==> src/rtl/par_input_rx_if.sv <==
// Bus bundle for the parallel input receiver: CPU MMIO side plus the external 4-phase sender side.
interface par_input_rx_if;
    logic [15:0] ram_addr;
    logic [15:0] ram_write;
    logic        ram_op;
    logic [15:0] mmio_read;
    logic [7:0]  par_input_port;
    logic        par_input_signal;
    logic        par_input_ack;
    logic        rx_ready;

    modport slave (
        input  ram_addr, ram_write, ram_op, par_input_port, par_input_signal,
        output mmio_read, par_input_ack, rx_ready
    );

    modport master (
        output ram_addr, ram_write, ram_op, par_input_port, par_input_signal,
        input  mmio_read, par_input_ack, rx_ready
    );
endinterface

==> src/rtl/par_input_rx.sv <==
// MMIO receiver for the parallel input port: synchronises a 4-phase sender, queues bytes in a
// small FIFO and exposes DATA/STATUS registers to the CPU.
module par_input_rx #(
    parameter int          DEPTH = 4,
    parameter logic [11:0] BASE  = 12'h200
) (
    input logic          clk,
    input logic          rst,
    par_input_rx_if.slave bus
);
    localparam int AW = (DEPTH > 1) ? $clog2(DEPTH) : 1;
    localparam int CW = AW + 1;

    typedef enum logic [1:0] {WAITLOW, IDLE, ACK} state_t;

    state_t          state, state_n;
    logic            sig_m, sig_s;
    logic [7:0]      dat_m, dat_s;
    logic [7:0]      mem [DEPTH];
    logic [AW-1:0]   wr_ptr, rd_ptr;
    logic [CW-1:0]   count;
    logic            full, nonempty, stalled;
    logic            hit_data, hit_stat, pop, flush, push;
    logic [7:0]      head;
    logic            ack_r, rdy_r;
    logic            unused_bits;

    // Signal flops reset high so a sender held high across reset reads as "still busy".
    always_ff @(posedge clk) begin
        if (rst) begin
            sig_m <= 1'b1;
            sig_s <= 1'b1;
            dat_m <= 8'h00;
            dat_s <= 8'h00;
        end else begin
            sig_m <= bus.par_input_signal;
            sig_s <= sig_m;
            dat_m <= bus.par_input_port;
            dat_s <= dat_m;
        end
    end

    assign hit_data = bus.ram_addr[15] && (bus.ram_addr[11:0] == BASE);
    assign hit_stat = bus.ram_addr[15] && (bus.ram_addr[11:0] == BASE + 12'd1);
    assign full     = (count == CW'(DEPTH));
    assign nonempty = (count != '0);
    assign pop      = hit_data && bus.ram_op && nonempty;
    assign flush    = hit_stat && bus.ram_op && bus.ram_write[0];
    assign stalled  = (state == IDLE) && sig_s && full;

    always_comb begin
        state_n = state;
        push    = 1'b0;
        case (state)
            WAITLOW: if (!sig_s) state_n = IDLE;
            IDLE: begin
                // flush wins over capture; the byte is taken next cycle instead
                if (sig_s && !full && !flush) begin
                    push    = 1'b1;
                    state_n = ACK;
                end
            end
            ACK:     if (!sig_s) state_n = IDLE;
            default: state_n = WAITLOW;
        endcase
    end

    always_ff @(posedge clk) begin
        if (rst) begin
            state <= WAITLOW;
            ack_r <= 1'b0;
        end else begin
            state <= state_n;
            ack_r <= (state_n == ACK);
        end
    end

    always_ff @(posedge clk) begin
        if (push) mem[wr_ptr] <= dat_s;
    end

    always_ff @(posedge clk) begin
        if (rst || flush) begin
            wr_ptr <= '0;
            rd_ptr <= '0;
            count  <= '0;
        end else begin
            if (push) wr_ptr <= wr_ptr + AW'(1);
            if (pop)  rd_ptr <= rd_ptr + AW'(1);
            case ({push, pop})
                2'b10:   count <= count + CW'(1);
                2'b01:   count <= count - CW'(1);
                default: count <= count;
            endcase
        end
    end

    always_ff @(posedge clk) begin
        if (rst) rdy_r <= 1'b0;
        else     rdy_r <= nonempty;
    end

    assign head = nonempty ? mem[rd_ptr] : 8'h00;

    always_comb begin
        bus.mmio_read = 16'h0000;
        if (hit_data)      bus.mmio_read = {8'h00, head};
        else if (hit_stat) bus.mmio_read = {8'(count), 5'b0, stalled, full, nonempty};
    end

    assign bus.par_input_ack = ack_r;
    assign bus.rx_ready      = rdy_r;
    assign unused_bits       = ^{bus.ram_write[15:1], bus.ram_addr[14:12]};
endmodule

==> src/flat_wrapper.sv <==
// flat-port wrapper written by rule: the top's interface ports become plain ports
module par_input_rx_flat 
#(
    parameter int          DEPTH = 4,
    parameter logic [11:0] BASE  = 12'h200
)
  (clk, rst, bus_ram_addr, bus_ram_write, bus_ram_op, bus_par_input_port, bus_par_input_signal, bus_mmio_read, bus_par_input_ack, bus_rx_ready);
  par_input_rx_if bus_i ();
  input logic clk;
  input logic rst;
  input wire logic [$bits(bus_i.ram_addr)-1:0] bus_ram_addr;
  input wire logic [$bits(bus_i.ram_write)-1:0] bus_ram_write;
  input wire logic [$bits(bus_i.ram_op)-1:0] bus_ram_op;
  input wire logic [$bits(bus_i.par_input_port)-1:0] bus_par_input_port;
  input wire logic [$bits(bus_i.par_input_signal)-1:0] bus_par_input_signal;
  output wire logic [$bits(bus_i.mmio_read)-1:0] bus_mmio_read;
  output wire logic [$bits(bus_i.par_input_ack)-1:0] bus_par_input_ack;
  output wire logic [$bits(bus_i.rx_ready)-1:0] bus_rx_ready;
  assign bus_i.ram_addr = bus_ram_addr;
  assign bus_i.ram_write = bus_ram_write;
  assign bus_i.ram_op = bus_ram_op;
  assign bus_i.par_input_port = bus_par_input_port;
  assign bus_i.par_input_signal = bus_par_input_signal;
  assign bus_mmio_read = bus_i.mmio_read;
  assign bus_par_input_ack = bus_i.par_input_ack;
  assign bus_rx_ready = bus_i.rx_ready;
  par_input_rx #(.DEPTH(DEPTH), .BASE(BASE)) u_core (.clk(clk), .rst(rst), .bus(bus_i));
endmodule
==> config.mk <==
export PLATFORM = asap7
export DESIGN_NAME = par_input_rx_flat
export DESIGN_NICKNAME = d
export VERILOG_FILES = /design/src/rtl/par_input_rx_if.sv /design/src/rtl/par_input_rx.sv /design/src/flat_wrapper.sv
export SDC_FILE = /design/constraint.sdc
export NUM_CORES = 1
export LEC_CHECK = 0
export ABC_AREA = 0
export BUFFER_PORTS_ARGS = -buffer_cell BUFx2_ASAP7_75t_R
export CAP_MARGIN = 20
export CORE_MARGIN = 1
export CORE_UTILIZATION = 55
export CORNER = TC
export CTS_CLUSTER_SIZE = 25
export DETAILED_ROUTE_END_ITERATION = 8
export PLACE_DENSITY = 0.81
export REMOVE_ABC_BUFFERS = 1
export SYNTH_ARGS = -nofsm -noshare
export SYNTH_HDL_FRONTEND = slang
export SYNTH_SLANG_ARGS = --single-unit
export TNS_END_PERCENT = 30
==> constraint.sdc <==
# times in ps, capacitances in fF
create_clock -name clk -period 320 [get_ports clk]
set_input_delay 16 -clock clk [delete_from_list [all_inputs] [get_ports clk]]
set_output_delay 16 -clock clk [all_outputs]
set_load 0.5 [all_outputs]
==> asap7_excerpts/config.mk <==
# Excerpt of asap7/config.mk
# A value set with ?= is a default, which the design's own settings replace.
export DONT_USE_CELLS          = *x1p*_ASAP7* *xp*_ASAP7*
export DONT_USE_CELLS          += SDF* ICG*
export IO_PLACER_H             ?= M4
export IO_PLACER_V             ?= M5
export PLACE_DENSITY ?= 0.60
export MIN_ROUTING_LAYER       ?= M2
export MIN_CLK_ROUTING_LAYER   ?= M4
export MAX_ROUTING_LAYER       ?= M7
==> asap7_excerpts/tech.lef <==
# Excerpt of asap7/lef/asap7_tech_1x_201209.lef
LAYER M2
  TYPE ROUTING ;
  DIRECTION HORIZONTAL ;
  WIDTH 0.018 ;
  PITCH 0.045 0.036 ;
END M2
LAYER M3
  TYPE ROUTING ;
  DIRECTION VERTICAL ;
  PITCH 0.036 ;
  WIDTH 0.018 ;
END M3
LAYER M4
  TYPE ROUTING ;
  DIRECTION HORIZONTAL ;
  PITCH 0.048 ;
  WIDTH 0.024 ;
END M4
LAYER M5
  TYPE ROUTING ;
  DIRECTION VERTICAL ;
  PITCH 0.048 ;
  WIDTH 0.024 ;
END M5
LAYER M6
  TYPE ROUTING ;
  DIRECTION HORIZONTAL ;
  PITCH 0.064 ;
  WIDTH 0.032 ;
END M6
LAYER M7
  TYPE ROUTING ;
  DIRECTION VERTICAL ;
  PITCH 0.064 ;
  WIDTH 0.032 ;
  TYPE ROUTING ;
  DIRECTION VERTICAL ;
END M7
# Excerpt of asap7/lef/asap7sc7p5t_28_R_1x_220121a.lef
SITE asap7sc7p5t
  CLASS CORE ;
  SIZE 0.054 BY 0.270 ;
END asap7sc7p5t
==> asap7_excerpts/setRC.tcl <==
# Excerpt of asap7/setRC.tcl
# kohm/um and fF/um, for estimates until the routed wires are extracted.
set_layer_rc -layer M2 -resistance 4.62311E-02 -capacitance 1.84542E-01
set_layer_rc -layer M3 -resistance 3.63251E-02 -capacitance 1.53955E-01
set_layer_rc -layer M4 -resistance 2.03083E-02 -capacitance 1.89434E-01
set_layer_rc -layer M5 -resistance 1.93005E-02 -capacitance 1.71593E-01
set_layer_rc -layer M6 -resistance 1.18619E-02 -capacitance 1.76146E-01
set_layer_rc -layer M7 -resistance 1.25311E-02 -capacitance 1.47030E-01
set_wire_rc -signal -resistance 3.23151E-02 -capacitance 1.73323E-01
set_wire_rc -clock -resistance 5.13971E-02 -capacitance 1.44549E-01
==> asap7_excerpts/cells.lib <==
/* Parts of the Liberty data used for synthesis and timing (excerpt, values as in the source).
   Cells: for some kinds of gate, the type with the most instances after synthesis (run 1). Some
   cells of the worst setup path after synthesis (run 1) are included. Some of that path's arcs have
   their delay table, in full. Of an arc's conditions, only those that set its delay on the path are
   kept. The other tables are samples, cut to their first index points. Units and nominal
   conditions, the same in each file, are given once. Other cells, attributes and tables are
   omitted. */
/* asap7/lib/NLDM/asap7sc7p5t_AO_RVT_TT_nldm_211120.lib.gz */
library (asap7sc7p5t_AO_RVT_TT_nldm_211120) {
  delay_model : table_lookup;
  capacitive_load_unit (1,ff);
  leakage_power_unit : "1pW";
  time_unit : "1ps";
  voltage_unit : "1V";
  nom_temperature : 25;
  nom_voltage : 0.7;
  operating_conditions (PVT_0P7V_25C) {
    process : 1;
    temperature : 25;
    voltage : 0.7;
  }
  lu_table_template (delay_template_7x7_x1) {
    variable_1 : input_net_transition;
    variable_2 : total_output_net_capacitance;
  }
  cell (AOI21x1_ASAP7_75t_R) {
    area : 0.11664;
    pin (Y) {
      direction : output;
      function : "(!A1 * !B) + (!A2 * !B)";
      max_capacitance : 23.04;
      timing () {
        related_pin : "B";
        timing_sense : negative_unate;
        timing_type : combinational;
        when : "(A1 * !A2)";
        cell_rise (delay_template_7x7_x1) {
          index_1 ("5, 10, 20, 40, 80, 160, 320");
          index_2 ("0.36, 0.72, 1.44, 2.88, 5.76, 11.52, 23.04");
          values ( \
            "8.80199, 10.2761, 13.1697, 18.8431, 30.0584, 52.3643, 96.8933", \
            "10.3047, 11.7541, 14.7002, 20.4118, 31.6265, 53.9589, 98.4339", \
            "13.0771, 14.8806, 17.9231, 23.5692, 34.8207, 57.2122, 101.641", \
            "16.8376, 19.17, 23.2923, 30.0869, 41.5055, 63.7484, 108.211", \
            "21.7051, 24.8988, 30.3837, 39.5375, 54.1464, 77.5279, 121.396", \
            "28.1571, 32.4026, 39.7459, 52.1511, 71.3536, 102.296, 149.052", \
            "36.7224, 42.3474, 52.0501, 68.4358, 94.4841, 135.466, 197.9" \
          );
        }
      }
    }
    pin (A1) {
      direction : input;
      capacitance : 1.11252;
      rise_capacitance : 1.09883;
      fall_capacitance : 1.11252;
    }
    pin (A2) {
      direction : input;
      capacitance : 0.963289;
      rise_capacitance : 0.963289;
      fall_capacitance : 0.962465;
    }
    pin (B) {
      direction : input;
      capacitance : 1.13437;
      rise_capacitance : 1.13437;
      fall_capacitance : 1.1324;
    }
  }
}
/* asap7/lib/NLDM/asap7sc7p5t_INVBUF_RVT_TT_nldm_220122.lib.gz */
library (asap7sc7p5t_INVBUF_RVT_TT_nldm_211120) {
  cell (INVx1_ASAP7_75t_R) {
    area : 0.04374;
    leakage_power () {
      value : 51.1588;
    }
    pin (Y) {
      direction : output;
      function : "!A";
      max_capacitance : 46.08;
    }
    pin (A) {
      direction : input;
      capacitance : 0.619928;
      rise_capacitance : 0.619928;
      fall_capacitance : 0.619647;
    }
  }
}
/* asap7/lib/NLDM/asap7sc7p5t_SEQ_RVT_TT_nldm_220123.lib */
library (asap7sc7p5t_SEQ_RVT_TT_nldm_220123) {
  power_lut_template (passive_power_template_7x1) {
    variable_1 : input_transition_time;
  }
  cell (DFFHQNx1_ASAP7_75t_R) {
    area : 0.2916;
    leakage_power () {
      value : 229.737;
    }
    pin (QN) {
      direction : output;
      function : "IQN";
      max_capacitance : 46.08;
    }
    pin (CLK) {
      direction : input;
      capacitance : 0.474736;
      rise_capacitance : 0.474467;
      fall_capacitance : 0.474736;
      internal_power () {
        when : "(!D * !QN)";
        fall_power (passive_power_template_7x1) {
          index_1 ("5, 10");
          values ( \
            "0.573837, 0.570405" \
          );
        }
      }
    }
    pin (D) {
      direction : input;
      capacitance : 0.558822;
      rise_capacitance : 0.558822;
      fall_capacitance : 0.555706;
    }
    ff (IQN,IQNN) {
      clocked_on : "CLK";
      next_state : "!D";
    }
  }
}
/* asap7/lib/NLDM/asap7sc7p5t_SIMPLE_RVT_TT_nldm_211120.lib.gz */
library (asap7sc7p5t_SIMPLE_RVT_TT_nldm_211120) {
  lu_table_template (delay_template_7x7_x1) {
    variable_1 : input_net_transition;
    variable_2 : total_output_net_capacitance;
  }
  power_lut_template (power_template_7x7_x1) {
    variable_1 : input_transition_time;
    variable_2 : total_output_net_capacitance;
  }
  cell (AND2x2_ASAP7_75t_R) {
    area : 0.08748;
    leakage_power () {
      value : 149.786;
    }
    pin (Y) {
      direction : output;
      function : "(A * B)";
      max_capacitance : 92.16;
      internal_power () {
        related_pin : "B";
        rise_power (power_template_7x7_x1) {
          index_1 ("5, 10, 20");
          index_2 ("1.44, 2.88");
          values ( \
            "0.175097, 0.183024", \
            "0.171715, 0.179555", \
            "0.165623, 0.170173" \
          );
        }
      }
    }
    pin (A) {
      direction : input;
      capacitance : 0.483326;
      rise_capacitance : 0.483326;
      fall_capacitance : 0.470103;
    }
    pin (B) {
      direction : input;
      capacitance : 0.526322;
      rise_capacitance : 0.526025;
      fall_capacitance : 0.526322;
    }
  }
  cell (AND3x2_ASAP7_75t_R) {
    area : 0.10206;
    pin (Y) {
      direction : output;
      function : "(A * B * C)";
      max_capacitance : 92.16;
      timing () {
        related_pin : "B";
        timing_sense : positive_unate;
        timing_type : combinational;
        cell_fall (delay_template_7x7_x1) {
          index_1 ("5, 10, 20, 40, 80, 160, 320");
          index_2 ("1.44, 2.88, 5.76, 11.52, 23.04, 46.08, 92.16");
          values ( \
            "16.9553, 19.8918, 25.0003, 34.5848, 53.4167, 90.9173, 165.796", \
            "18.847, 21.6752, 26.7911, 36.3883, 55.2168, 92.7217, 167.61", \
            "22.4304, 25.3431, 30.47, 39.9331, 58.9039, 96.4113, 171.303", \
            "28.5514, 31.5781, 36.7727, 46.3857, 65.224, 102.691, 177.595", \
            "36.8489, 40.1069, 45.4932, 55.1912, 74.0756, 111.565, 186.444", \
            "48.0033, 51.6298, 57.3868, 67.2389, 86.1811, 123.704, 198.552", \
            "62.7836, 66.9423, 73.2449, 83.6637, 102.634, 140.023, 215.046" \
          );
        }
      }
    }
    pin (A) {
      direction : input;
      capacitance : 0.590458;
      rise_capacitance : 0.589166;
      fall_capacitance : 0.590458;
    }
    pin (B) {
      direction : input;
      capacitance : 0.550805;
      rise_capacitance : 0.550805;
      fall_capacitance : 0.539369;
    }
    pin (C) {
      direction : input;
      capacitance : 0.584114;
      rise_capacitance : 0.584114;
      fall_capacitance : 0.571866;
    }
  }
  cell (OR4x1_ASAP7_75t_R) {
    area : 0.10206;
    pin (Y) {
      direction : output;
      function : "(A) + (B) + (C) + (D)";
      max_capacitance : 46.08;
      timing () {
        related_pin : "D";
        timing_sense : positive_unate;
        timing_type : combinational;
        cell_fall (delay_template_7x7_x1) {
          index_1 ("5, 10, 20, 40, 80, 160, 320");
          index_2 ("0.72, 1.44, 2.88, 5.76, 11.52, 23.04, 46.08");
          values ( \
            "36.674, 40.7448, 47.3437, 58.3922, 78.1093, 115.792, 190.54", \
            "37.6846, 41.7428, 48.3407, 59.393, 79.099, 116.809, 191.546", \
            "39.549, 43.6281, 50.2253, 61.2706, 80.98, 118.685, 193.412", \
            "42.9612, 47.0284, 53.5922, 64.6341, 84.3385, 122.039, 196.768", \
            "47.8582, 52.0525, 58.8766, 70.0989, 89.9795, 127.712, 202.461", \
            "54.7942, 59.236, 66.3184, 77.8726, 98.0583, 136.125, 210.858", \
            "65.7483, 70.5089, 78.165, 90.1969, 110.737, 148.931, 224.166" \
          );
        }
      }
    }
    pin (A) {
      direction : input;
      capacitance : 0.596175;
      rise_capacitance : 0.596175;
      fall_capacitance : 0.592498;
    }
    pin (B) {
      direction : input;
      capacitance : 0.551855;
      rise_capacitance : 0.541074;
      fall_capacitance : 0.551855;
    }
    pin (C) {
      direction : input;
      capacitance : 0.547777;
      rise_capacitance : 0.537029;
      fall_capacitance : 0.547777;
    }
    pin (D) {
      direction : input;
      capacitance : 0.567232;
      rise_capacitance : 0.554792;
      fall_capacitance : 0.567232;
    }
  }
}
Word-level counts from Yosys, hierarchy flattened
Memory sizes are Yosys's and may differ from the RTL's. A register that Yosys moved wholly into a read port is not among the register bits.
Index checks and enable logic that the tools add are counted.
{ "word_totals": {"ff_bits": 29, "ramBits": 32, "input_bits": 44, "out_inout_bits": 18, "wordCells": 53, "mem_count": 1} }
{ "classes": {"add_sub_neg": 4, "n_eq_ne": 8, "muxes": 13, "reduce_logical": 17} }
{ "memory_table": {"columns": ["name", "depth", "width", "read_ports", "rd_clocked_by_memory_dff", "write_ports", "line", "rtl"], "rows": [
  ["u_core.mem", 4, 8, 1, 1, 1, "par_input_rx.sv:19", "logic [7:0] mem [DEPTH];"]
]} }
{ "ops": {"columns": ["operator", "count"], "rows": [
  ["$eq 12x10->1 const B", 2],
  ["$mux 16", 1],
  ["$mux 11", 1],
  ["$logic_and 1x1->1", 10],
  ["$mux 2", 4],
  ["$mux 8", 1],
  ["$eq 2x2->1 const B", 3],
  ["$pmux 3 s2", 1],
  ["$add 2x1->2 const B", 2],
  ["$eq 2x1->1 const B", 2],
  ["$mux 1", 4],
  ["$pmux 2 s2", 1],
  ["$add 3x1->3 const B", 1],
  ["$eq 3x3->1 const B", 1],
  ["$reduce_bool 3->1", 1],
  ["$sub 3x1->3 const B", 1],
  ["$logic_not 1->1", 2],
  ["$logic_not 2->1", 1],
  ["$reduce_bool 2->1", 1],
  ["$reduce_or 2->1", 1],
  ["$logic_or 1x1->1", 1]
]} }

Longest topological paths before layout
Gate-level depths: netlist (run 1).
{ "depth": {"depth_word": 10, "ltp_mapped": 7, "ltp_nobuf": 6} }

Least setup slack after synthesis (run 1)
Ideal clock, no wire load.
{ "synth_path": {"path_kind": "register to register", "from": "register u_core.count[1]", "to": "memory u_core.mem[0][0]", "setup_ps": 21.2, "arrival_ps": 248.1, "required_ps": 298.8, "setup_slack_ps": 50.7, "stages_incl_launch_ff": 6, "n_path_buf": 0, "period_less_slack_ps": 269.3, "path_cell_list": "DFFHQNx1 > AND3x2 > OR4x1 > OR4x1 > AND2x2 > AOI21x1"} }
{ "synth_between": {"elab_chain_cells": 8} }
{ "synth_rtl": {"columns": ["element", "line", "rtl"], "rows": [
  ["from (decl)", "par_input_rx.sv:21", "logic [CW-1:0] count;"],
  ["from (signal assigned)", "par_input_rx.sv:91", "2'b10: count <= count + CW'(1);"],
  ["from (signal assigned)", "par_input_rx.sv:92", "2'b01: count <= count - CW'(1);"],
  ["from (signal assigned)", "par_input_rx.sv:93", "default: count <= count;"],
  ["$eq 3x3->1", "par_input_rx.sv:45", "assign full = (count == CW'(DEPTH));"],
  ["$logic_not 1->1", "par_input_rx.sv:58", "if (sig_s && !full && !flush) begin"],
  ["$logic_and 1x1->1 (2 in a row)", "par_input_rx.sv:58", null],
  ["$mux 1", "par_input_rx.sv:58", null],
  ["$mux 1", "par_input_rx.sv:54", "case (state)"],
  ["$mux 1", "par_input_rx.sv:79", "if (push) mem[wr_ptr] <= dat_s;"],
  ["$mux 1 (implied by the code)", "par_input_rx.sv:79", null],
  ["to (decl)", "par_input_rx.sv:19", null]
]} }
No other way between the ends.

Cells and area after synthesis (run 1), for the excerpt's cell types
{ "synth_cell_usage": {"columns": ["cell", "count", "total_area_um2"], "rows": [
  ["DFFHQNx1", 62, 18.079],
  ["AND2x2", 48, 4.199],
  ["INVx1", 36, 1.575],
  ["AOI21x1", 32, 3.732],
  ["OR4x1", 6, 0.612],
  ["AND3x2", 1, 0.102],
  ["types not in the excerpt (26)", 122, 12.014],
  ["all cells", 307, 40.314]
]} }

Slew, load and delay along the worst setup path after synthesis (run 1)
Ideal clock, no wire load.
{ "synth_path_start": {"path_kind": "register to register", "launch_clk_at_ps": 0.0} }
{ "synth_arcs": {"columns": ["cell", "arc", "edge_in_out", "input_transition_ps", "load_fF", "arc_delay_ps", "out_arrival_ps"], "rows": [
  ["DFFHQNx1", "CLK -> QN", "rise -> fall", 0.0, 4.05, 62.2, 62.2],
  ["AND3x2", "B -> Y", "fall -> fall", 42.3, 2.14, 30.5, 92.8],
  ["OR4x1", "D -> Y", "fall -> fall", 12.1, 4.83, 56.2, 149.0],
  ["OR4x1", "D -> Y", "fall -> fall", 41.3, 4.21, 58.9, 207.8],
  ["AND2x2", "B -> Y", "fall -> fall", 37.4, 1.13, 29.3, 237.1],
  ["AOI21x1", "B -> Y", "fall -> rise", 9.7, 0.56, 11.0, 248.1]
]} }
{ "synth_capture": {"arrival_ps": 248.1, "required_ps": 298.8, "setup_slack_ps": 50.7} }

==> run summary, run 1 <==
The flow ran to the end, and the final reports show no timing, DRC or antenna violations. The clock tree synthesis step divided the H-tree into 3 levels. STA puts the critical path data required time at 304 ps. After routing, the total negative slack on setup checks comes to 0 ps.

The synthesized design contains 62 register bits. The worst setup path is captured at a primary output. The post-synthesis async set-or-reset flop share works out to 0%. The tools report the number of sinks handled by clock tree synthesis as 62.

The die is 10.6 um wide. TritonCTS created 9 clock buffers. The post-detailed-route wirelength per cell was 1.54 um; the final routed wirelength across all metal layers was 678 um. The worst IR drop on VDD was 2.38 mV.

The ratio of total power to cell area was 10,000 mW/mm2; the detailed placer's ending HPWL was 480 um. The critical path goes through INVx1, OA211x2, AO21x1, AO32x1, BUFx2. The largest single stage delay on the critical path is 77 ps. Cells with a size suffix above 1 make up 45.1% of the layout. The analysis attributes to cell leakage a power of 46.8 nW.

The dominant register cell in the synthesized netlist was DFFHQNx1_ASAP7_75t_R. The overall track demand over capacity in global routing is 7.89%. Once the floorplan was initialized, standard cells occupied 56.5% of the core. DFFHQNx1_ASAP7_75t_R takes more of the synthesized area than any other cell.

Synthesis handed over a netlist of 307 instances. The area share of the largest cell type after synthesis came out at 44.8%. After detailed routing, the wire length on M2 is 257 um.

Summed over all nets, wire length on M3 after detailed routing comes to 331 um. Routability-driven placement finished with a final weighted congestion of 0.536. The run gives 0 as the final number of hold-violating endpoints.

Once detail routing completed, the nets flagged for antenna violations numbered 0. The number of antenna cells inserted was 0; the latest clock arrival within the worst-skew pair was 61 ps. By area the synthesized netlist is led by DFFHQNx1_ASAP7_75t_R (45%), AND2x2_ASAP7_75t_R (10%), AOI21x1_ASAP7_75t_R (9.3%), OA211x2_ASAP7_75t_R (4.3%), INVx1_ASAP7_75t_R (3.9%).

The count of unique library cells instantiated by Yosys was 32. The layout has 371 filler cells. No sink is reached through more buffers than the 2 on the longest clock path. For the post-synthesis instance area, the log shows 40.3 um2.

The first global-routing pass estimated 1.13 mm of wire. After global routing the overflow that remains totals 0. The count of port buffers added during placement was 38; the number of nets in the finished design was 418. Before antenna repair, the detailed router went through 4 iterations.

Summing internal, switching and leakage power gives 0.482 mW. The largest net degree at the start of global routing is 33, and the count of final setup violators is 0. The tool flagged a number of max-cap violations equal to 0. The tools report the type of origin of the critical path as a flip-flop. The clock transition at the registers of the reported paths is 31 ps, and the sequential cell area is 18.1 um2. For the finished layout, the period the worst path requires is 307 ps. For the worst slew margin relative to its limit, the log shows 71.0%. STA puts the critical path data arrival time at 291 ps. Derived from the worst setup path, the maximum achievable clock frequency is 3260 MHz. OpenSTA, run right after detailed placement, puts the worst setup slack at 32.1 ps. Summing over every cut layer, the via total after detailed routing is 2,724. Sequential cells were found to cover 44.8% of the synthesized design area. The clock arrives with 5.61 ps of skew. The via count of the first global-routing pass was 2,672.

The post-detailed-route DRC marker count is 0, and the multi-input logic area is 19.3 um2. The I/O pin count was 62. The floorplan step set the die height to 10.6 um. After synthesis, the mean cell area works out to 0.131 um2. Master cell of the clock root buffer: BUFx2_ASAP7_75t_R. The largest fanout on the critical path came out at 9. The startpoint-to-endpoint class of the critical path was reg2out.

Using the TritonRoute via totals, the vias-per-cell ratio works out to 6.18. The die covers 112 um2. Highest-delay cell along the critical path: DFFHQNx2_ASAP7_75t_R.

TritonCTS built the clock tree. Detailed routing placed a total of 60 um of wire on M4. In the post-route analysis, the smallest setup slack over all paths is 13.0 ps. After layout, the worst path uses 95.9% of the clock period.

The area growth from synthesis to layout is 19.3%. After the first detailed-routing iteration, the DRC count stood at 75. The Yosys warning count was 1; the number of rows created at floorplan was 31. Setup repair after global routing left no endpoint under its margin. The path class of the tightest hold or removal check is in2reg. The number of pins with negative max-slew slack in the final report was 0; the pin slew with the least headroom to its limit was 92.7 ps. The total area inside the core boundary comes to 71.4 um2.
[Yosys cell counts (all sizes together) (2+ instances only)]
| cell type | n |
|---|---|
| OR5 | 3 |
| AND4 | 3 |
| AND5 | 2 |
| INV | 37 |
| OR3 | 6 |
| OA21 | 10 |
| BUF | 16 |
| AND3 | 18 |
| AOI21 | 32 |
| AND2 | 48 |
| XNOR2 | 4 |
| AO21 | 7 |
| OA211 | 15 |
| NOR2 | 16 |
| OR4 | 7 |
| DFFHQN | 62 |
| NAND2 | 15 |
[sequential cells by signal (all words and copies together) (netlist names), named ones only]
name / flops
u_core.bus.par_input_ack: 1
u_core.bus.rx_ready: 1
u_core.count: 3
u_core.dat_m: 8
u_core.dat_s: 8
u_core.mem: 32
u_core.rd_ptr: 2
u_core.sig_m: 1
u_core.sig_s: 1
u_core.state: 1
u_core.wr_ptr: 2
[critical path, delay by kind of cell (launching register included)]
kind / cells / cell delay (ps)
AO/OA/AOI/OAI: 3 / 100
buffers and inverters: 2 / 51
flip-flops: 1 / 77
[timing repair]
action                                  4_1_cts  5_1_grt
hold buffers                                 21        7
setup buffers                                 0        0
hold endpoints to repair                     18        7
resized for setup                             1        1
endpoints found under the setup margin        1        2
[final timing paths]
check / start / end / slack (ps) / depth (start not counted)
max: flip-flop / bus_mmio_read[1] / 13 / 5
min: bus_par_input_port[6] / u_core.dat_m[6] / 6 / 4
max reg2reg: u_core.count[2] / u_core.mem[0][2] / 28 / 6
min reg2reg: u_core.sig_m / u_core.sig_s / 45 / 1
[metal layers]
layer  track usage (%)  vias to the layer above  part of all wire [%]
M1                   -                     1142                     -
M6                   0                        0                     0
M3                15.4                      128                    49
M5                3.23                        0                   4.3
M4                2.56                       35                   8.8
M7                   0                        -                     0
M2                17.3                     1419                    38
[report_power, final]
part | total [mW] | switching (mW) | internal, mW
Combinational | 0.0445 | 0.0168 | 0.0277
Clock | 0.190 | 0.0801 | 0.110
Sequential | 0.247 | 0.00732 | 0.240
[final cells by class]
| type | count | area share, % |
|---|---|---|
| inverter | 37 | 3.39 |
| clock buffer | 16 | 4.09 |
| timing repair buffer | 68 | 10.5 |
| tap | 62 | 3.76 |
| multi-input combinational | 191 | 40.2 |
| sequential | 62 | 37.6 |
| tie | 5 | 0.455 |
[metrics by stage]
stage	hold slack [ps]	util, %	area, um2	std cells
after floorplan	11.5	-	39.3	295
after global placement	38.6	61.7	44.1	397
after detailed placement	38.7	61.7	44.1	397
after CTS	0.461	66.6	47.6	434
after global routing	1.89	67.4	48.1	441
final	5.71	67.4	48.1	441
[cells by family (layout without fill, tap and decap cells)]
| family | after synthesis | after routing | synth area share (%) |
|---|---|---|---|
| buf+inv | 53 | 121 | 7.09 |
| flops | 62 | 62 | 44.8 |
| xor+xnor | 4 | 4 | 1.63 |
| simple gates | 120 | 120 | 27.5 |
| compound gates | 67 | 67 | 18.8 |
| other cells | 1 | 5 | 0.108 |
[cell usage in the layout, fill, tap and decap left out, types with 2 or more instances in the layout]
cell type / Yosys / final
OR5x1_ASAP7_75t_R: 3 / 3
INVx1_ASAP7_75t_R: 36 / 36
NAND2x1_ASAP7_75t_R: 15 / 15
BUFx10_ASAP7_75t_R: 0 / 3
TIELOx1_ASAP7_75t_R: 1 / 5
OA211x2_ASAP7_75t_R: 15 / 15
OA21x2_ASAP7_75t_R: 10 / 10
AND4x1_ASAP7_75t_R: 2 / 2
AND5x1_ASAP7_75t_R: 2 / 2
AND2x2_ASAP7_75t_R: 48 / 48
NOR2x1_ASAP7_75t_R: 15 / 15
DFFHQNx1_ASAP7_75t_R: 62 / 61
AND3x2_ASAP7_75t_R: 1 / 2
AND3x1_ASAP7_75t_R: 16 / 15
OR3x1_ASAP7_75t_R: 5 / 5
BUFx2_ASAP7_75t_R: 12 / 77
XNOR2x2_ASAP7_75t_R: 3 / 3
OR4x1_ASAP7_75t_R: 6 / 6
AOI21x1_ASAP7_75t_R: 32 / 32
AO21x1_ASAP7_75t_R: 7 / 7
(Power assumes the default switching activity.)
==> inputs of run 2 (changes only) <==
BUFFER_PORTS_ARGS = not set   (was -buffer_cell BUFx2_ASAP7_75t_R)
DONT_BUFFER_PORTS = 1   (was not set)
MAX_ROUTING_LAYER = M5   (was not set)
PLACE_DENSITY = 0.73   (was 0.81)
==> run summary, run 2 (synthesis results as in run 1) <==
The run finished with clean final reports. The vertical die dimension was 10.6 um (unchanged); the critical path required time was 304 ps (about the same). Clock transition at the registers of the reported paths: 28 ps (-3 ps).

For the buffers inserted during post-CTS setup optimization, the log shows 0 (unchanged). The cell sitting at the root of the clock tree is a BUFx2_ASAP7_75t_R. The run gives 112 um2 (unchanged) as the die outline area. The count of H-tree levels built during CTS was 3 (unchanged). The horizontal die dimension is 10.6 um (unchanged), and the net switching component of the power is 0.0958 mW (-8.1%).

The detailed placer's ending HPWL is 471 um (-1.9%), and the latest clock arrival within the worst-skew pair is 61 ps (about the same). The tools report the sequential share of power as 60.6% (+9.2 points). The largest net degree at the start of global routing was 21 (-36%).

Final routed wirelength across all metal layers: 669 um (-1.3%). The number of sinks handled by clock tree synthesis is 62 (unchanged), and the switching power share of the total is 23.5% (+1.8 points). The tools report the worst flop-to-flop path startpoint as u_core.count[2]. The number of pins with negative max-slew slack in the final report is 0 (unchanged), and the final setup skew is 5.56 ps (-0.0517 ps).

The post-layout minimum cycle time was 303 ps (-4.51 ps). u_core.mem holds more flip-flops than any other register. The post-detailed-route wirelength per cell works out to 1.63 um (+5.9%). The run gives 29.6% (-9.8 points) as the fraction of power consumed by the clock network. The initial standard-cell utilization of the core came out at 56.5% (unchanged). The run gives 2 (unchanged) as the largest buffer count on any clock path. The number of stages on the worst hold path is 4 (unchanged), and the static power due to leakage is 42.6 nW (-9.1%). Detailed-router iteration count before antenna repair: 4 (unchanged). The run gives 0 ps (unchanged) as the post-route setup TNS. The number of nets in the finished design came out at 390 (-6.7%). For the wire length of the first global-routing pass, the log shows 1.08 mm (-4.6%). The run gives 0 (unchanged) as the number of antenna cells inserted. The pin slew with the least headroom to its limit came out at 97.1 ps (+4.37 ps). Antenna violation net count after detailed routing: 0 (unchanged). Startpoint-to-endpoint class of the critical path: reg2out. The fraction of final layout cells with drive strength greater than 1 came out at 40.1% (-5.0 points). The global placer's final weighted congestion is 0.588 (+9.7%). For the slack of the worst reg-to-reg path, the log shows 34 ps (+7 ps). The tools report the design internal power as 0.312 mW (-17%). The tools report the floorplan core area as 71.4 um2 (unchanged). The number of vias after detailed routing came out at 2,571 (-5.6%). The ratio of total power to cell area was 9040 mW/mm2 (-9.7%).

The tools report the startpoint of the most critical hold path as bus_ram_addr[0]. The flip-flop count of the largest register after layout came out at 32 (unchanged). The first-iteration detailed-routing DRC count was 74 (-1.3%). The number of buffers added by the clock tree synthesis step came out at 9 (unchanged). The worst register-to-register path ends at u_core.mem[0][3]. The run gives 10.1% (+2.2 points) as the overall track demand over capacity in global routing. The count of port buffers added during placement came out at 0 (-100%). The most common cell after layout, fill and taps aside is DFFHQNx1_ASAP7_75t_R. Setup repair after global routing left no endpoint under its margin.

The worst path arrival time is 287 ps (-5 ps), and the remaining global-route overflow is 0 (unchanged). The combinational share of power is 9.8% (+0.6 points). The overall power after layout is 0.408 mW (-15%), and the number of max-capacitance violations reported is 0 (unchanged). The number of vias per cell was 6.26 (+1.3%); the I/O pin count was 62 (unchanged). The type of origin of the critical path was a flip-flop.

The highest attainable clock frequency was 3310 MHz (+1.5%). For the post-detailed-route DRC marker count, the log shows 0 (unchanged). The worst setup path is captured at a primary output. The worst slew margin relative to its limit came out at 69.7% (-1.4 points). The part of the cycle the worst path needs is 94.5% (-1.4 points). The number of rows created at floorplan was 31 (unchanged); the final number of hold-violating endpoints was 0 (unchanged).

Largest fanout on the critical path: 9 (unchanged). The number of cells traversed by the worst register-to-register path works out to 6 (unchanged). The path class of the tightest hold or removal check is in2reg.

The largest registers in the layout are u_core.mem (32), u_core.dat_m (8), u_core.dat_s (8). TritonCTS built the clock tree. In the layout the commonest cells are DFFHQNx1_ASAP7_75t_R (61), BUFx2_ASAP7_75t_R (49), AND2x2_ASAP7_75t_R (48). The worst IR drop on VDD was 2.56 mV (+7.8%).

The logs give 2,489 (-6.8%) for the via count of the first global-routing pass and 0 (unchanged) for the count of final setup violators. Compared with the post-synthesis result, the final layout area differs by 12.0%.
-- run 2: cell types whose count changed in the layout (fill, tap and decap cells not counted) --
| cell | previous run | this run |
|---|---|---|
| BUFx3_ASAP7_75t_R | 1 | 2 |
| BUFx2_ASAP7_75t_R | 77 | 49 |
| AND3x2_ASAP7_75t_R | 2 | 1 |
| BUFx4f_ASAP7_75t_R | 1 | 2 |
| BUFx10_ASAP7_75t_R | 3 | 0 |
| BUFx24_ASAP7_75t_R | 1 | 0 |
| INVx3_ASAP7_75t_R | 0 | 1 |
| AND3x1_ASAP7_75t_R | 15 | 16 |
| BUFx6f_ASAP7_75t_R | 1 | 0 |
-- run 2: power by group through the flow --
stage | Clock (mW) | Combinational, mW | Sequential (mW)
global route | 0.129 | 0.0422 | 0.248
floorplan | 0 | 0.0295 | 0.256
finish | 0.121 | 0.0400 | 0.247
CTS | 0.123 | 0.0385 | 0.247
global placement | 0 | 0.0309 | 0.257
detailed placement | 0 | 0.0312 | 0.257
-- run 2: metrics by stage --
step | cells | worst slack (ps) | cell area [um2] | hold slack [ps] | utilization, %
after floorplan | 295 | 49.5 | 39.3 | 11.5 | -
after global placement | 359 | 34.0 | 41.2 | 12.7 | 57.8
after detailed placement | 359 | 33.5 | 41.2 | 13.2 | 57.8
after CTS | 405 | 3.66 | 44.7 | 0.549 | 62.6
after global routing | 411 | 0.214 | 45.1 | 0.158 | 63.2
final | 411 | 17.5 | 45.1 | 3.45 | 63.2
-- run 2: how the worst max path moves through the flow --
stage	start	to	slack [ps]
2_1_floorplan	flip-flop	bus_mmio_read[1]	50
3_3_place_gp	u_core.count[2]	u_core.mem[0][6]	34
3_5_place_dp	u_core.count[2]	u_core.mem[0][6]	34
4_1_cts	flip-flop	bus_mmio_read[4]	4
5_1_grt	flip-flop	bus_mmio_read[1]	0.2
6_report	flip-flop	bus_mmio_read[1]	17
-- run 2: per-layer routing --
layer / vias to the layer above / global-route usage (%) / routed length, um
M7: - / - / 0
M6: 0 / - / 0
M5: 0 / 3.04 / 27
M4: 32 / 2.81 / 64
M3: 132 / 15.9 / 319
M2: 1323 / 16.1 / 257
M1: 1084 / - / -
-- run 2: worst max-delay path: stages (launching register included) --
cell                  delay, ps
DFFHQNx1_ASAP7_75t_R         81
INVx1_ASAP7_75t_R            38
OA211x2_ASAP7_75t_R          51
AO21x1_ASAP7_75t_R           23
AO32x1_ASAP7_75t_R           32
-- run 2: timing repair --
item	in CTS	in global routing
endpoints found under the setup margin	0	5
gates resized for setup	0	1
hold buffers	32	6
hold endpoints to repair	21	6
-- run 2: layout make-up --
cell class                 instances  area [um2]
fill                             368        26.3
multi-input combinational        191        19.3
sequential                        62        18.1
timing repair buffer              40        2.95
tap                               62        1.81
inverter                          37        1.63
clock buffer                      13        1.04
tie                                5       0.219
clock inverter                     1      0.0729
==> inputs of run 3 (changes only) <==
ABC_AREA = 1   (was 0)
CORE_UTILIZATION = 40   (was 55)
PLACE_DENSITY = not set   (was 0.73)
==> run summary, run 3 <==
The worst IR drop on VDD is 3.15 mV (+23%), and the number of sinks handled by clock tree synthesis is 62 (unchanged). The number of stages on the worst hold path works out to 5 (+1). Post-synthesis instance area: 41.4 um2 (+2.6%). The Yosys warning count was 1 (unchanged). The run gives 43.7% (-1.2 points) as the register area share after synthesis.

The critical path required time is 304 ps (about the same), and the worst setup slack before clock tree synthesis is 27.5 ps (-6.00 ps). For the count of unique library cells instantiated by Yosys, the log shows 29 (-9.4%). Global placer's final weighted congestion: 0.528 (-10%). For the number of placed instances, taps included, the log shows 378 (+5.3%). Ranked by total cell area, the synthesized netlist is headed by DFFHQNx1_ASAP7_75t_R (44%), NOR2x1_ASAP7_75t_R (13%), AO21x1_ASAP7_75t_R (11%), AOI21x1_ASAP7_75t_R (3.7%), INVx1_ASAP7_75t_R (3.1%).

The post-route setup TNS was 0 ps (unchanged); the flip-flop and latch count after synthesis was 62 (unchanged). The post-synthesis async set-or-reset flop share is 0% (unchanged), and the pin slew with the least headroom to its limit is 76.1 ps (-21.0 ps). The cell taking the most area after synthesis is DFFHQNx1_ASAP7_75t_R. The area share of the largest cell type after synthesis is 43.7% (-1.2 points). Combinational family with the most area after synthesis: simple AND/OR/NAND/NOR gates. The logs give 458 um (-2.8%) for the detailed placer's ending HPWL and 2,575 (+0.16%) for the number of vias after detailed routing. The net switching component of the power was 0.129 mW (+34%). STA classifies the critical path startpoint as a flip-flop. The run gives 283 um (+10%) as the total routed wire length on the M2 layer.

The commonest cells after synthesis are DFFHQNx1_ASAP7_75t_R (62), NOR2x1_ASAP7_75t_R (62), AO21x1_ASAP7_75t_R (51), INVx1_ASAP7_75t_R (29), AOI21x1_ASAP7_75t_R (13). The summed area of non-filler cells in the final layout was 47.0 um2 (+4.2%); the post-layout utilization of the core was 46.6% (-17 points). The final setup skew is 6.16 ps (+0.606 ps), and the highest attainable clock frequency is 3320 MHz (+0.53%). The run gives 0 (unchanged) as the number of max-capacitance violations reported.

The largest fanout on the critical path is 7 (-2). The count of port buffers added during placement works out to 0 (unchanged). The switching power share of the total was 25.4% (+1.9 points). Startpoint-to-endpoint class of the critical path: reg2out.

The first-iteration detailed-routing DRC count came out at 70 (-5.4%). The flip-flop count of the largest register after layout was 32 (unchanged); the overall track demand over capacity in global routing was 7.67% (-2.4 points). Setup repair after global routing left no endpoint under its margin. The number of cells traversed by the worst register-to-register path works out to 9 (+3).

TritonCTS built the clock tree. Part of the cycle the worst path needs: 94.0% (-0.50 points). The most flop-heavy register is u_core.mem.

Dominant register cell in the synthesized netlist: DFFHQNx1_ASAP7_75t_R. The buffers inserted during post-CTS setup optimization came out at 0 (unchanged). Class of the tightest hold or removal check: in2reg. Clock transition at the registers of the reported paths: 36 ps (+8 ps). The logs give 51.5% (-9.1 points) for the sequential share of power and 2 (-2) for the detailed-router iteration count before antenna repair.

Final routed wirelength across all metal layers: 675 um (+0.90%). The startpoint of the most critical hold path was bus_ram_op. The capture instance of the worst register-to-register path was u_core.mem[1][6]. The tools report the master cell of the clock root buffer as BUFx2_ASAP7_75t_R. The run gives 76.2% (+6.6 points) as the worst slew margin relative to its limit. The floorplan core area is 101 um2 (+41%), and the number of rows created at floorplan is 37 (+19%). The logs give 41.0% (-15 points) for the initial standard-cell utilization of the core and 9 (unchanged) for the number of buffers added by the clock tree synthesis step. The I/O pin count is 62 (unchanged). The final cell count without fillers is 437 (+6.3%).

The tools report the combinational share of power as 11.9% (+2.1 points). Die outline area: 148 um2 (+33%). The library cells used most frequently in the layout, excluding fill and tap cells, are NOR2x1_ASAP7_75t_R (62), DFFHQNx1_ASAP7_75t_R (62), BUFx2_ASAP7_75t_R (52). XOR/XNOR share of the synthesized area: 1.16% (-0.46 points).

The number of nets in the finished design is 402 (+3.1%), and the post-layout minimum cycle time is 301 ps (-1.61 ps). Area share of fa/ha/maj cells after synthesis: 0% (unchanged). The count of H-tree levels built during CTS is 3 (unchanged), and the complex-gate fraction of the synthesized area is 20.5% (+1.7 points).

The logs give 2,475 (-0.56%) for the via count of the first global-routing pass and 18 (-14%) for the largest net degree at the start of global routing. The ratio of total power to cell area is 10,800 mW/mm2 (+19%), and the signed area change from the synthesized netlist to the final layout is 13.7%. The simple-gate portion of the synthesized area works out to 25.2% (-2.3 points).

The flow ran to the end, and the final reports show no timing, DRC or antenna violations. The post-detailed-route wirelength per cell was 1.54 um (-5.1%); the design internal power was 0.378 mW (+21%). The smallest setup slack after layout was 19.1 ps (+1.61 ps). The count of final setup violators was 0 (unchanged). The worst setup path is captured at a primary output.

The average instance area after synthesis came out at 0.133 um2 (+1.3%). The slack of the worst reg-to-reg path is 20 ps (-15 ps), and the latest clock arrival within the worst-skew pair is 65 ps (+4 ps). The horizontal die dimension is 12.2 um (+15%), and the fraction of power consumed by the clock network is 36.6% (+7.0 points). The overall power after layout was 0.507 mW (+24%); the number of pins with negative max-slew slack in the final report was 0 (unchanged). For the wire length of the first global-routing pass, the log shows 1.11 mm (+3.3%).

Worst path arrival time: 285 ps (-2 ps). Final number of hold-violating endpoints: 0 (unchanged). In the final layout, the registers with the most flip-flops are u_core.mem (32), u_core.dat_m (8), u_core.dat_s (8). The number of vias per cell works out to 5.89 (-5.8%). The final hold slack is 1.66 ps (-1.79 ps).

The worst flop-to-flop path startpoint was u_core.count[2]. The tools report the M3 wirelength from detailed routing as 304 um (-4.7%). The cell area after placement came out at 42.0 um2 (+1.8%). The tools report the static power due to leakage as 40.9 nW (-3.8%). The largest buffer count on any clock path is 2 (unchanged), and the remaining global-route overflow is 0 (unchanged).

The fraction of final layout cells with drive strength greater than 1 is 30.6% (-9.5 points), and the antenna violation net count after detailed routing is 0 (unchanged). The tools report the post-synthesis instance total as 311 (+1.3%). For the total M4 wirelength after detailed routing, the log shows 47 um (-27%). The capture endpoint of the worst hold path was u_core.count[1]. The number of antenna cells inserted came out at 0 (unchanged). The post-detailed-route DRC marker count came out at 0 (unchanged). The vertical die dimension is 12.2 um (+15%).
-- run 3: cell count changes in the layout (fill, tap and decap cells not counted), moves of 7 or more --
cell                 delta
BUFx3_ASAP7_75t_R       +7
AND3x1_ASAP7_75t_R     -10
INVx1_ASAP7_75t_R       -7
AND2x2_ASAP7_75t_R     -36
NOR2x1_ASAP7_75t_R     +47
AO21x1_ASAP7_75t_R     +44
AOI21x1_ASAP7_75t_R    -19
AO21x2_ASAP7_75t_R      +7
OA211x2_ASAP7_75t_R    -15
-- run 3: how the worst max path moves through the flow --
| stage | start | endpoint | slack [ps] | depth (start not counted) |
|---|---|---|---|---|
| finish | u_core.count[0] | bus_mmio_read[2] | 19 | 5 |
| floorplan | u_core.count[0] | u_core.mem[3][7] | -2 | 7 |
| detailed placement | u_core.count[2] | u_core.mem[3][7] | 28 | 8 |
| CTS | u_core.count[0] | bus_mmio_read[2] | 9 | 5 |
| global route | u_core.count[0] | bus_mmio_read[2] | 6 | 5 |
| global placement | u_core.count[2] | u_core.mem[3][7] | 31 | 8 |
-- run 3: cell families (layout without fill, tap and decap cells) --
kind of cell           count (synthesis)  after routing
AND/OR/NAND/NOR                      108            108
other                                  1              5
XOR/XNOR                               3              3
AO/OA/AOI/OAI                         87             87
buffers and inverters                 50             98
flip-flops                            62             62
-- run 3: layer usage --
| metal | vias to the layer above | part of all wire (%) | global-route usage (%) |
|---|---|---|---|
| M6 | 0 | 0 | - |
| M7 | - | 0 | - |
| M2 | 1347 | 42 | 13.4 |
| M5 | 0 | 5.8 | 2.82 |
| M1 | 1081 | - | - |
| M3 | 108 | 45 | 10.9 |
| M4 | 39 | 7.0 | 1.95 |
-- run 3: timing repair --
| item | CTS | global route |
|---|---|---|
| endpoints found under the setup margin | 0 | 1 |
| resized for setup | 0 | 1 |
| hold buffers | 43 | 0 |
| endpoints found under the hold margin | 29 | 0 |
-- run 3: worst max-delay path, cell delays in order, from the launching register on --
cell and delay (ps):
DFFHQNx1_ASAP7_75t_R 63, BUFx3_ASAP7_75t_R 26, AND3x2_ASAP7_75t_R 36, NOR2x1_ASAP7_75t_R 21, AND2x2_ASAP7_75t_R 35, AO32x1_ASAP7_75t_R 38
-- run 3: power by group through the flow --
| stage | clock network (mW) | logic, mW | registers (mW) |
|---|---|---|---|
| global placement | 0 | 0.0504 | 0.271 |
| detailed placement | 0 | 0.0508 | 0.271 |
| floorplan | 0 | 0.0470 | 0.270 |
| CTS | 0.188 | 0.0604 | 0.261 |
| global route | 0.195 | 0.0642 | 0.262 |
| finish | 0.186 | 0.0606 | 0.261 |
-- run 3: layout make-up --
cell class / instances / area [um2]
flip-flops and latches: 62 / 18.1
well taps: 74 / 2.16
tie cells: 5 / 0.219
inverters: 30 / 1.33
repair buffers: 52 / 3.92
clock buffers: 12 / 1.50
fillers: 503 / 53.8
clock inverters: 4 / 0.394
multi-input cells: 198 / 19.4
